===== config.mk =====
export PLATFORM = ihp-sg13g2
export DESIGN_NAME = mac_accumulator
export DESIGN_NICKNAME = d
export VERILOG_FILES = /design/src/rtl/mac_accumulator.sv
export SDC_FILE = /design/constraint.sdc
export NUM_CORES = 1
export LEC_CHECK = 0
export BUFFER_PORTS_ARGS = -buffer_cell sg13g2_buf_2
export CAP_MARGIN = 15
export CORE_MARGIN = 20
export CORE_UTILIZATION = 54
export CTS_CLUSTER_DIAMETER = 120
export DETAILED_ROUTE_END_ITERATION = 10
export PLACE_DENSITY_LB_ADDON = 0.2
export SLEW_MARGIN = 20
export SYNTH_ARGS = -nofsm -noshare
export SYNTH_HDL_FRONTEND = slang
export SYNTH_SLANG_ARGS = --single-unit

===== constraint.sdc =====
create_clock -name clk -period 1.65 [get_ports clk]
set_input_delay 0 -clock clk [delete_from_list [all_inputs] [get_ports clk]]
set_output_delay 0 -clock clk [all_outputs]
set_load 0.02 [all_outputs]

===== src/rtl/mac_accumulator.sv =====
// Sequential multiply-accumulate stage feeding an external 4x4 multiplier and summing its products.
// Build option: define MAC_SATURATE_EN to clamp the accumulator at its maximum on carry instead of wrapping.
module mac_accumulator #(
    parameter int ACC_W     = 16,
    parameter int MUL_LAT   = 1,
    parameter int MAX_TERMS = 255
) (
    input  logic             clk,
    input  logic             rst_n,
    input  logic             in_valid,
    output logic             in_ready,
    input  logic [3:0]       in_a,
    input  logic [3:0]       in_b,
    input  logic             in_last,
    output logic [3:0]       mul_a,
    output logic [3:0]       mul_b,
    input  logic [7:0]       mul_y,
    output logic             out_valid,
    input  logic             out_ready,
    output logic [ACC_W-1:0] out_acc,
    output logic [7:0]       out_count,
    output logic             overflow
);

    localparam logic [1:0] ST_IDLE = 2'd0;
    localparam logic [1:0] ST_MUL  = 2'd1;
    localparam logic [1:0] ST_DONE = 2'd2;

    localparam logic [2:0] LAT_LAST = 3'(MUL_LAT - 1);
    localparam logic [7:0] MAX_CNT  = 8'(MAX_TERMS);

    logic [1:0]       state_r;
    logic [3:0]       mul_a_r;
    logic [3:0]       mul_b_r;
    logic             last_r;
    logic [2:0]       wait_cnt_r;
    logic [ACC_W-1:0] acc_r;
    logic [7:0]       count_r;
    logic             overflow_r;
    logic             out_valid_r;

    logic [ACC_W:0]   sum_s;
    logic [ACC_W-1:0] acc_add_s;
    logic [7:0]       count_inc_s;
    logic             in_ready_s;

    // Next accumulator value: one extra bit catches the carry out of the add.
    always_comb begin
        sum_s       = {1'b0, acc_r} + {{(ACC_W - 7){1'b0}}, mul_y};
        count_inc_s = count_r + 8'd1;
        in_ready_s  = (state_r == ST_IDLE);
`ifdef MAC_SATURATE_EN
        if (sum_s[ACC_W]) begin
            acc_add_s = {ACC_W{1'b1}};
        end else begin
            acc_add_s = sum_s[ACC_W-1:0];
        end
`else
        acc_add_s = sum_s[ACC_W-1:0];
`endif
    end

    // Control FSM with operand, accumulator and result registers.
    always_ff @(posedge clk or negedge rst_n) begin
        if (!rst_n) begin
            state_r     <= ST_IDLE;
            mul_a_r     <= 4'd0;
            mul_b_r     <= 4'd0;
            last_r      <= 1'b0;
            wait_cnt_r  <= 3'd0;
            acc_r       <= {ACC_W{1'b0}};
            count_r     <= 8'd0;
            overflow_r  <= 1'b0;
            out_valid_r <= 1'b0;
        end else begin
            case (state_r)
                ST_IDLE: begin
                    if (in_valid) begin
                        mul_a_r    <= in_a;
                        mul_b_r    <= in_b;
                        last_r     <= in_last;
                        wait_cnt_r <= 3'd0;
                        state_r    <= ST_MUL;
                    end
                end
                ST_MUL: begin
                    wait_cnt_r <= wait_cnt_r + 3'd1;
                    if (wait_cnt_r == LAT_LAST) begin
                        acc_r   <= acc_add_s;
                        count_r <= count_inc_s;
                        if (sum_s[ACC_W]) begin
                            overflow_r <= 1'b1;
                        end
                        // MAX_TERMS forces a finish so out_count can never wrap.
                        if (last_r || (count_inc_s == MAX_CNT)) begin
                            state_r     <= ST_DONE;
                            out_valid_r <= 1'b1;
                        end else begin
                            state_r <= ST_IDLE;
                        end
                    end
                end
                ST_DONE: begin
                    if (out_ready) begin
                        acc_r       <= {ACC_W{1'b0}};
                        count_r     <= 8'd0;
                        overflow_r  <= 1'b0;
                        out_valid_r <= 1'b0;
                        state_r     <= ST_IDLE;
                    end
                end
                default: begin
                    state_r     <= ST_IDLE;
                    out_valid_r <= 1'b0;
                end
            endcase
        end
    end

    assign in_ready  = in_ready_s;
    assign mul_a     = mul_a_r;
    assign mul_b     = mul_b_r;
    assign out_valid = out_valid_r;
    assign out_acc   = acc_r;
    assign out_count = count_r;
    assign overflow  = overflow_r;

endmodule


Word-level counts from Yosys, hierarchy flattened
Cells that the tools add are included.
{"block": "word_totals", "regBits": 40, "elab_cells": 52}
{"block": "op_classes", "add_sub_neg": 3, "n_eq_ne": 8, "n_mux": 20, "bitwise_logic": 1, "reduce_logical": 11}
{"operator": "16-bit two-way mux", "count": 2}
{"operator": "16-bit one-hot mux with 2 select lines", "count": 1}
{"operator": "16-bit by 8-bit adder with 17-bit output", "count": 1}
{"operator": "8-bit two-way mux", "count": 2}
{"operator": "8-bit one-hot mux with 2 select lines", "count": 1}
{"operator": "2-bit != test, second input constant", "count": 5}
{"operator": "8-bit by 1-bit adder with 8-bit output, second input constant", "count": 1}
{"operator": "8-bit == test, second input constant", "count": 1}
{"operator": "2-bit two-way mux", "count": 4}
{"operator": "4-bit AND reduction", "count": 2}
{"operator": "2-bit one-hot mux with 3 select lines", "count": 1}
{"operator": "3-bit one-hot mux with 2 select lines", "count": 1}
{"operator": "3-bit AND reduction", "count": 2}
{"operator": "1-bit two-way mux", "count": 5}
{"operator": "2-bit AND reduction", "count": 2}
{"operator": "2-bit nonzero test", "count": 2}
{"operator": "3-bit by 1-bit adder with 3-bit output, second input constant", "count": 1}
{"operator": "3-bit zero test", "count": 1}
{"operator": "3-bit two-way mux", "count": 1}
{"operator": "1-bit one-hot mux with 3 select lines", "count": 1}
{"operator": "2-bit by 1-bit == test with 1-bit output, second input constant", "count": 1}
{"operator": "2-bit == test, second input constant", "count": 1}
{"operator": "2-bit zero test", "count": 1}
{"operator": "1-bit one-hot mux with 2 select lines", "count": 1}
{"operator": "other kinds (2)", "count": 2}

Longest topological paths before layout
Gate-level depths: netlist of the first run.
{"block": "depth", "depth_word": 6, "mapped_depth": 8}

Worst setup path after synthesis of the first run
OpenSTA, ideal clock, no wires.
{"block": "synth_path", "kind": "reg2reg", "startpoint": "reg acc_r[1] (netlist: out_acc[1])", "endpoint": "reg acc_r[15] (netlist: out_acc[15])", "setup_time_ns": 0.118, "arrival_ns": 1.426, "required_ns": 1.532, "slack_ns": 0.106, "path_stages_with_launch": 9, "path_buffers": 0, "cell_sequence": "dfrbpq_1 a22oi_1 or4_1 a21o_1 a221oi_1 nand3_1 nand2_2 nand4_1 mux2_1"}
{"block": "synth_between", "elab_chain_len": 3}
{"element": "from (decl)", "line_no": "37", "rtl": "logic [ACC_W-1:0] acc_r;"}
{"element": "from (signal assigned)", "line_no": "71", "rtl": "acc_r <= {ACC_W{1'b0}};"}
{"element": "from (signal assigned)", "line_no": "89", "rtl": "acc_r <= acc_add_s;"}
{"element": "from (signal assigned)", "line_no": "105", "rtl": "acc_r <= {ACC_W{1'b0}};"}
{"element": "16-bit by 8-bit adder with 17-bit output", "line_no": "49", "rtl": "sum_s = {1'b0, acc_r} + {{(ACC_W - 7){1'b0}}, mul_y};"}
{"element": "16-bit two-way mux", "line_no": "88", "rtl": "if (wait_cnt_r == LAT_LAST) begin"}
{"element": "16-bit one-hot mux with 2 select lines", "line_no": "76", "rtl": "case (state_r)"}
Every way passes these cells. The select of a mux whose other input is x is not followed.
A chain may end at the register's enable or synchronous reset.

Worst setup path after layout of the first run
{"block": "layout_path", "startpoint": "reg acc_r[1] (netlist: out_acc[1])", "endpoint": "reg acc_r[9] (netlist: out_acc[9])"}
Same word-level chain as after synthesis.

==> out/qor.yml, run 1 <==
layout:
  layout-drive-gt1-share_pct: 22.0
  layout_commonest_cell: "buf_2"
  mostFrequentLayoutCells: "buf_2 (56), dfrbpq_1 (38), o21ai_1 (29)"
  synthToLayoutAreaGrowth_pct: 22.7
  num_antenna_cells: 0
  fill_cells: 312
  layout.cells.non_filler: 322
  fin_nets: 345
floorplanning:
  tap_cells: 0
  core_um2: 6710
  num_io_pins: 56
  num_rows: 21
  fp.dieW_um: 125
  initial_core_util_pct: 58.1
  die-area_um2: 15600
  dieHeight_um: 125
routing:
  drt_pass1_iterations: 4
  vias: 1869
  totalWireLength_um: 7550
  avgRoutedWirePerCell_um: 23.5
  vias_per_cell: 5.80
  ant_nets: 0
  drt-initial-drc-count: 92
  remaining_drc_errors: 0
synthesis:
  ys_ff_latch: 40
  yosysWarnings: 1
  synth_cells: 235
  seq_area_frac_synth_pct: 50.3
  syn-num-nets: 256
  synth_cell_types: 29
  syn_area_per_cell_um2: 16.6
  syn-cell-area_um2: 3900
pwr:
  irDropWorstVdd_mv: 5.78
  p_per_area_nw_per_um2: 792
  fin_total_pwr_mw: 3.78
  p_leak_nw: 150
global_routing:
  grt_max_degree: 9
  grt_busiest_layer: "Metal2"
  grt_pass1_wl_um: 11700
  grtUsagemetal2_pct: 16.9
  metal4_usage_pct: 0
  grt_pass1_vias: 1886
  grt_usage_pct: 6.73
  antenna_found_initial: 0
  metal3_usage_pct: 10.8
  overflow: 0
setup_path:
  cp_cell_sequence: "a22oi_1 -> or4_1 -> a21o_1 -> a221oi_1 -> buf_1 -> and2_1 -> nor2_1 -> or3_1 -> a21oi_1"
  critPathTopFamily: "simple AND/OR/NAND/NOR gates"
  path_class: "flop to flop"
  start_kind: "flop"
  critPathMaxStageDelay_ns: 0.22
  path_buf_inv: 1
  cp_max_fo: 5
  critical_path_required_ns: 1.74
  slowest_stage: "or4_1"
  critPathCaptureType: "flop"
  arrival_ns: 1.62
sta:
  slew_headroom_pct: 90.8
  holdWs_ns: 0.0324
  drv_slew: 0
  fin_ws_ns: 0.125
  finClkSkew_ns: 0.00708
  worst_pin_slew_ns: 0.232
  timing.final.crit_share_pct: 92.5
  fin_crit_ns: 1.53
  hold_viol: 0
  max_freq_ghz: 0.656
  setup_viol: 0
  drv_fanout: 0
clocking:
  clk_pin_slew_ns: 0.04
  cts.path.max_buffers: 2
  cts_tree: "done"
  cts_buffers: 9
  clk_latency_ns: 0.22
  cts.sinks: 40
  clockRootBuffer: "buf_4"
  htreeDepth: 3
placement:
  post-place-ws_ns: 0.0985
  gp_congestion: 0.512
  dp_cells: 300
  hpwl_um: 5900
  portBuffers: 55
flow_run:
  drv_cap: 0
worst_hold_path:
  holdCritPathClass: "input port to flop"
status:
  status: "complete, no violations"
[worst register-to-register path: cells and delay by family, from the launching register on]
| family | cells | stage delay [ns] |
|---|---|---|
| buffers and inverters | 1 | 0.12 |
| and+or+nand+nor | 4 | 0.56 |
| DFF | 1 | 0.21 |
| AOI/OAI and AO/OA | 4 | 0.49 |
[Yosys cell counts]
library cell / n / area (µm²)
mux2_1: 11 / 200
and2_2: 1 / 10.9
xnor2_1: 5 / 72.6
nand3_1: 5 / 45.4
nand2b_1: 9 / 81.6
nor2_1: 23 / 167
nor2b_1: 1 / 9.07
a21oi_1: 16 / 145
a221oi_1: 2 / 29.0
or2_1: 2 / 18.1
xor2_1: 7 / 102
nor3_1: 8 / 72.6
a22oi_1: 5 / 54.2
and3_1: 4 / 50.8
inv_1: 11 / 59.9
buf_8: 1 / 23.6
or3_1: 4 / 50.8
o21ai_1: 29 / 263
nand2_1: 20 / 145
nand2_2: 2 / 21.8
or2_2: 1 / 10.9
buf_1: 5 / 36.3
and2_1: 6 / 54.4
and4_1: 1 / 14.5
or4_1: 1 / 14.5
nand4_1: 4 / 43.5
dfrbpq_1: 40 / 1960
a21o_1: 8 / 102
nand3b_1: 3 / 38.1
[registers in the layout (all words and copies together), names as in the netlist]
| name | flops |
|---|---|
| out_acc | 16 |
| out_count | 8 |
| mul_a | 4 |
| mul_b | 4 |
| wait_cnt_r | 3 |
| state_r | 2 |
| last_r | 1 |
| out_valid | 1 |
| overflow | 1 |
[metrics by stage]
| step | util (%) | area, µm² | TNS (ns) |
|---|---|---|---|
| floorplan | - | 3900 | 0 |
| global placement | 66.4 | 4450 | 0 |
| detailed placement | 66.4 | 4450 | 0 |
| CTS | 71.0 | 4760 | 0 |
| global route | 71.3 | 4780 | -0.00248 |
| finish | 71.3 | 4780 | 0 |
[cells by family (layout without fill, tap and decap cells)]
family                    count (synthesis)  in the layout  share of synthesized area [%]
buffers and inverters                    17            104                           3.07
muxes                                    11             11                           5.12
xor gates and xnor gates                 12             12                           4.47
and+or+nand+nor                          95             95                           21.8
AOI/OAI and AO/OA                        60             60                           15.2
DFF                                      40             40                           50.3
[layout make-up]
cell class              count  area [µm²]  share of cell area [%]
clock buffers               9         131                    2.73
inverters                  11        59.9                    1.25
repair buffers             84         811                    17.0
multi-input cells         178        1820                    38.0
flip-flops and latches     40        1960                    41.1
[power by group]
| part | switching, mW | internal (mW) |
|---|---|---|
| combinational | 0.737 | 0.576 |
| sequential | 0.237 | 1.83 |
| clock | 0.205 | 0.200 |
| total | 1.18 | 2.61 |
[what timing repair did]
action / in CTS / in global routing
setup buffers: 0 / 2
resized for setup: 0 / 2
endpoints found under the setup margin: 0 / 3
endpoints found under the hold margin: 14 / 0
hold buffers: 11 / 0
[path summary, 6_finish.rpt]
check / endpoint / depth (start not counted) / from / slack (ns)
max: out_acc[9] / 9 / out_acc[1] / 0.12
min: out_acc[0] / 4 / mul_y[0] / 0.03
max in group asynchronous: mul_a[0] / 4 / rst_n / 0.78
min reg2reg: out_valid / 2 / out_valid / 0.30
min in group asynchronous: state_r[0] / 2 / rst_n / 0.37
max reg2reg: out_acc[9] / 9 / out_acc[1] / 0.12
[layer usage]
| metal | vias up | part of all wire (%) | wire [µm] |
|---|---|---|---|
| Metal5 | - | 0.066 | 5 |
| Metal4 | 2 | 1.6 | 119 |
| Metal3 | 30 | 44 | 3330 |
| Metal2 | 812 | 54 | 4100 |
| Metal1 | 1025 | - | - |
(Power assumes the default switching activity.)
==> run 2: changes to the inputs <==
--- a/config.mk
+++ b/config.mk
@@ -7,6 +7,7 @@
 export LEC_CHECK = 0
 export BUFFER_PORTS_ARGS = -buffer_cell sg13g2_buf_2
 export CAP_MARGIN = 15
+export CORE_ASPECT_RATIO = 1.4
 export CORE_MARGIN = 20
 export CORE_UTILIZATION = 54
 export CTS_CLUSTER_DIAMETER = 120
==> run 2 against run 1 <==
Net effect:
- final cell count shrank 0.93%
- critical path depth shrank 1
- hold slack lost 0.0047 ns
- total power shrank 0.48%
- die area grew 0.62%
- via count grew 0.75%
- maximum frequency grew 0.22%
- clock-buffer cell count is the same
- flip-flop and latch count is the same
- register-to-register slack is essentially flat
- design area shrank 0.68%
- worst setup slack gained 0.0033 ns
==> out/qor.yml, run 2 (synthesis gave the netlist of run 1 again) <==
routing:
  ant_nets: 0  # unchanged
  drt-initial-drc-count: 97  # +5.4%
  avgRoutedWirePerCell_um: 23.5  # +0.31%
  totalWireLength_um: 7500  # -0.62%
  vias_per_cell: 5.90  # +1.7%
  drt_pass1_iterations: 4  # unchanged
  vias: 1883  # +0.75%
  remaining_drc_errors: 0  # unchanged
layout:
  layout_commonest_cell: "buf_2"
  fin_util_pct: 70.3  # -1.0 points
  fin_nets: 342  # -0.87%
  largest_reg_flops: 16  # unchanged
  synthToLayoutAreaGrowth_pct: 21.9
  num_antenna_cells: 0  # unchanged
  stdcell_area_um2: 4750  # -0.68%
  layout-drive-gt1-share_pct: 21.6  # -0.42 points
  mostFrequentLayoutCells: "buf_2 (55), dfrbpq_1 (40), o21ai_1 (29)"
  layout.cells.non_filler: 319  # -0.93%
setup_path:
  path_class: "flop to flop"
  start_kind: "flop"
  arrival_ns: 1.63  # about the same
  path_buf_inv: 0  # -1
  slowest_stage: "or4_1"
  critPathCaptureType: "flop"
  critPathMaxStageDelay_ns: 0.23  # about the same
  critPathTopFamily: "simple AND/OR/NAND/NOR gates"
  cp_cell_sequence: "a22oi_1 -> or4_1 -> a21o_1 -> a221oi_1 -> nand3_1 -> nand2_2 -> nand4_1 -> mux2_1"
  ff2ff_setup_slack_ns: 0.13  # about the same
  worstReg2RegEnd: "out_acc[15]"
  reg2reg_depth: 8  # -1
  cp_max_fo: 5  # unchanged
  r2r_start: "out_acc[1]"
  critical_path_required_ns: 1.76  # +0.02 ns
global_routing:
  grt_pass1_wl_um: 11800  # +0.43%
  antenna_found_initial: 0  # unchanged
  grt_usage_pct: 6.84  # +0.11 points
  grt_max_degree: 9  # unchanged
  overflow: 0  # unchanged
  grt_pass1_vias: 1889  # +0.16%
sta:
  fin_crit_ns: 1.52  # -0.00333 ns
  timing.final.crit_share_pct: 92.3  # -0.20 points
  max_freq_ghz: 0.657  # +0.22%
  slew_headroom_pct: 91.1  # +0.30 points
  setup_viol: 0  # unchanged
  holdWs_ns: 0.0277  # -0.00470 ns
  rsz0062_at_grt: "false"
  worst_pin_slew_ns: 0.224  # -0.00760 ns
  finClkSkew_ns: 0.00631  # -0.000771 ns
  fin_ws_ns: 0.128  # +0.00333 ns
  fin_tns_setup_ns: 0  # unchanged
  drv_slew: 0  # unchanged
  hold_viol: 0  # unchanged
  drv_fanout: 0  # unchanged
clocking:
  cts_setup_buffers: 0  # unchanged
  cts_tree: "done"
  clk_pin_slew_ns: 0.04  # about the same
  clockRootBuffer: "buf_4"
  cts_buffers: 9  # unchanged
  htreeDepth: 3  # unchanged
  cts.path.max_buffers: 2  # unchanged
  cts.sinks: 40  # unchanged
  clk_latency_ns: 0.22  # about the same
status:
  status: "complete, no violations"
floorplanning:
  num_rows: 25  # +19%
  dieHeight_um: 140  # +12%
  tap_cells: 0  # unchanged
  initial_core_util_pct: 57.6  # -0.45 points
  fp.dieW_um: 112  # -11%
  core_um2: 6760  # +0.78%
  num_io_pins: 56  # unchanged
  die-area_um2: 15700  # +0.62%
placement:
  post-place-ws_ns: 0.113  # +0.0146 ns
  gp_congestion: 0.538  # +5.2%
  dp_cells: 300  # unchanged
  portBuffers: 55  # unchanged
  hpwl_um: 5870  # -0.41%
  placed_area_um2: 4450  # about the same
pwr:
  p_per_area_nw_per_um2: 793  # +0.20%
  irDropWorstVdd_mv: 5.33  # -7.8%
  p_leak_nw: 157  # +4.5%
  fin_total_pwr_mw: 3.77  # -0.48%
flow_run:
  drv_cap: 0  # unchanged
worst_hold_path:
  holdCritPathClass: "input port to async pin"
-- run 2: cell count changes in the layout (fill, tap and decap cells not counted) --
| cell | previous run | this run |
|---|---|---|
| dfrbpq_2 | 2 | 0 |
| nor2_1 | 23 | 22 |
| nor2_2 | 0 | 1 |
| dfrbpq_1 | 38 | 40 |
| dlygate4sd3_1 | 11 | 10 |
| buf_2 | 56 | 55 |
| buf_1 | 17 | 16 |
-- run 2: final cells by class --
cell class	count	area, µm²
Clock buffer	9	131
Multi-Input combinational cell	178	1820
Sequential cell	40	1960
Inverter	11	59.9
Timing Repair Buffer	81	778
Fill cell	322	2010
-- run 2: worst max-delay path by stage --
stage / startpoint / to / slack [ns] / depth (start not counted)
floorplan: out_acc[1] / out_acc[15] / 0.11 / 8
global placement: out_acc[1] / out_acc[15] / 0.14 / 8
detailed placement: out_acc[1] / out_acc[11] / 0.11 / 9
CTS: out_acc[1] / out_acc[15] / 0.11 / 8
global route: out_acc[1] / out_acc[15] / 0.003 / 8
finish: out_acc[1] / out_acc[15] / 0.13 / 8
-- run 2: worst reg2reg max path, stage delays in order (launching register included) --
cell      delay [ns]
dfrbpq_1        0.22
a22oi_1         0.10
or4_1           0.23
a21o_1          0.13
a221oi_1        0.17
nand3_1         0.14
nand2_2         0.07
nand4_1         0.17
mux2_1          0.17
-- run 2: repair_timing --
item                                    CTS  global route
endpoints found under the hold margin    10             0
resized for setup                         0             1
endpoints found under the setup margin    0             3
hold buffers                             10             0
-- run 2: layer usage --
layer | vias to the layer above | global-route usage, % | wire length, µm
Metal5 | - | 0 | 0
Metal4 | 0 | 0 | 86
Metal3 | 20 | 10.1 | 3150
Metal2 | 838 | 18.4 | 4270
Metal1 | 1025 | - | -
-- run 2: power breakdown --
group | total (mW) | switching, mW | internal, mW
registers | 2.06 | 0.235 | 1.83
logic | 1.31 | 0.735 | 0.573
clock network | 0.398 | 0.198 | 0.200
total | 3.77 | 1.17 | 2.60
==> run 3: changes to the inputs <==
--- a/config.mk
+++ b/config.mk
@@ -13,6 +13,8 @@
 export CTS_CLUSTER_DIAMETER = 120
 export DETAILED_ROUTE_END_ITERATION = 10
 export PLACE_DENSITY_LB_ADDON = 0.2
+export REMOVE_ABC_BUFFERS = 1
+export SETUP_SLACK_MARGIN = 0.4
 export SLEW_MARGIN = 20
 export SYNTH_ARGS = -nofsm -noshare
 export SYNTH_HDL_FRONTEND = slang
==> run 3 against run 2 <==
Net effect:
- global-route usage increased by 0.23 points
- register-to-register slack improved by 0.05 ns
- hold slack got worse by 0.014 ns
- routed wire length increased by 7.6%
- non-clock buffer count increased by 23
- worst setup slack improved by 0.049 ns
- sequential power about the same
- critical path depth increased by 1
- critical endpoint unchanged
==> out/qor.yml, run 3 (synthesis gave the netlist of run 1 again) <==
routing:
  dr_wl_metal4_um: 73  # -15%
  totalWireLength_um: 8080  # +7.6%
  avgRoutedWirePerCell_um: 23.6  # +0.37%
  drt-initial-drc-count: 111  # +14%
  vias: 1998  # +6.1%
  wl_metal3_um: 3550  # +13%
  remaining_drc_errors: 0  # unchanged
  ant_nets: 0  # unchanged
  vias_per_cell: 5.84  # -1.0%
  drt_pass1_iterations: 4  # unchanged
  wl_metal2_um: 4460  # +4.4%
setup_path:
  start_kind: "flop"
  critical_path_required_ns: 1.76  # about the same
  arrival_ns: 1.58  # -0.05 ns
  path_buf_inv: 1  # +1
  slowest_stage: "dfrbpq_2"
  cp_cell_sequence: "a22oi_1 -> or4_1 -> a21o_1 -> buf_1 -> nand3_1 -> nand4_1 -> nand2_2 -> nand4_1 -> mux2_1"
  critPathTopFamily: "simple AND/OR/NAND/NOR gates"
  critPathCaptureType: "flop"
  critPathMaxStageDelay_ns: 0.20  # -0.03 ns
  crit_top_cell: "nand4_1"
  cp_max_fo: 4  # -1
  path_class: "flop to flop"
sta:
  timing.final.crit_share_pct: 89.3  # -3.0 points
  rsz0062_at_grt: "true"
  holdWs_ns: 0.0134  # -0.0143 ns
  fin_crit_ns: 1.47  # -0.0495 ns
  setup_viol: 0  # unchanged
  drv_fanout: 0  # unchanged
  worst_pin_slew_ns: 0.256  # +0.0316 ns
  slew_headroom_pct: 89.8  # -1.3 points
  max_freq_ghz: 0.679  # +3.4%
  drv_slew: 0  # unchanged
  finClkSkew_ns: 0.00594  # -0.000365 ns
  fin_tns_setup_ns: 0  # unchanged
  hold_viol: 0  # unchanged
placement:
  hpwl_um: 5850  # -0.29%
  gp_congestion: 0.534  # -0.69%
  portBuffers: 55  # unchanged
  placed_area_um2: 4450  # -0.12%
layout:
  layout-drive-gt1-share_pct: 26.3  # +4.7 points
  synthToLayoutAreaGrowth_pct: 28.0
  fin_util_pct: 73.8  # +3.5 points
  layout_commonest_cell: "buf_2"
  multi_input_area_um2: 1850  # +1.9%
  stdcell_area_um2: 4990  # +5.0%
  largest_reg_flops: 16  # unchanged
  mostFrequentLayoutCells: "buf_2 (58), buf_1 (34), dfrbpq_1 (32)"
  regArea_um2: 1970  # +0.74%
  num_antenna_cells: 0  # unchanged
  fill_cells: 313  # -2.8%
  fin_nets: 365  # +6.7%
floorplanning:
  tap_cells: 0  # unchanged
  dieHeight_um: 140  # unchanged
  die-area_um2: 15700  # unchanged
  core_um2: 6760  # unchanged
  initial_core_util_pct: 57.6  # unchanged
  num_rows: 25  # unchanged
  fp.dieW_um: 112  # unchanged
  num_io_pins: 56  # unchanged
global_routing:
  grt_pass1_vias: 1948  # +3.1%
  overflow: 0  # unchanged
  grt_max_degree: 9  # unchanged
  grt_usage_pct: 7.07  # +0.23 points
  grt_pass1_wl_um: 12300  # +4.5%
  antenna_found_initial: 0  # unchanged
clocking:
  cts.sinks: 40  # unchanged
  cts.path.max_buffers: 2  # unchanged
  htreeDepth: 3  # unchanged
  cts_buffers: 9  # unchanged
  clk_pin_slew_ns: 0.04  # about the same
  cts_tree: "done"
  clockRootBuffer: "buf_4"
  clk_latency_ns: 0.23  # about the same
pwr:
  p_per_area_nw_per_um2: 791  # -0.29%
  p_leak_nw: 143  # -8.8%
  irDropWorstVdd_mv: 10.9  # +100%
flow_run:
  drv_cap: 0  # unchanged
status:
  status: "complete, no violations"
worst_hold_path:
  holdCritPathClass: "input port to async pin"
## run 3: where the power goes
group          internal (mW)  switching [mW]  total, mW
Combinational          0.668           0.793       1.46
Sequential              1.84           0.234       2.07
Clock                  0.200           0.208      0.407
## run 3: layout make-up
| type | instances | area share [%] |
|---|---|---|
| Inverter | 11 | 1.24 |
| Sequential cell | 40 | 39.6 |
| Timing Repair Buffer | 104 | 19.4 |
| Clock buffer | 9 | 2.62 |
| Multi-Input combinational cell | 178 | 37.2 |
## run 3: layer usage
metal	GRT usage [%]	share of wire [%]
Metal4	0	0.90
Metal2	18.7	55
Metal5	0	0
Metal3	10.6	44
## run 3: repair_timing
item / CTS / global route
setup buffers: 10 / 14
pin swaps: 12 / 5
setup endpoints to repair: 25 / 25
endpoints found under the hold margin: 10 / 0
gates resized for setup: 12 / 11
hold buffers: 10 / 0
## run 3: worst paths after layout
kind	startpoint	to	slack, ns	depth (start not counted)
max in group asynchronous	rst_n	last_r	1.13	3
setup / recovery	out_acc[1]	out_acc[15]	0.18	9
min in group clk	mul_y[0]	out_acc[0]	0.03	4
setup reg to reg	out_acc[1]	out_acc[15]	0.18	9
hold reg to reg	overflow	overflow	0.30	2
hold / removal	rst_n	out_acc[4]	0.01	1
## run 3: worst register-to-register path: cells and delay by family, from the launching register on
family,cells,stage delay (ns)
AO/OA/AOI/OAI,2,0.22
buffers and inverters,1,0.08
flip-flops,1,0.20
multiplexers,1,0.17
AND/OR/NAND/NOR,5,0.71
## run 3: per-stage QoR
step | worst slack [ns] | power (mW) | instances
after global placement | 0.153 | 3.33 | 299
after CTS | 0.210 | 3.84 | 328
after detailed placement | 0.0780 | 3.37 | 299
after floorplan | 0.105 | 2.86 | 229
final | 0.177 | 3.94 | 342
after global routing | 0.0910 | 4.15 | 342
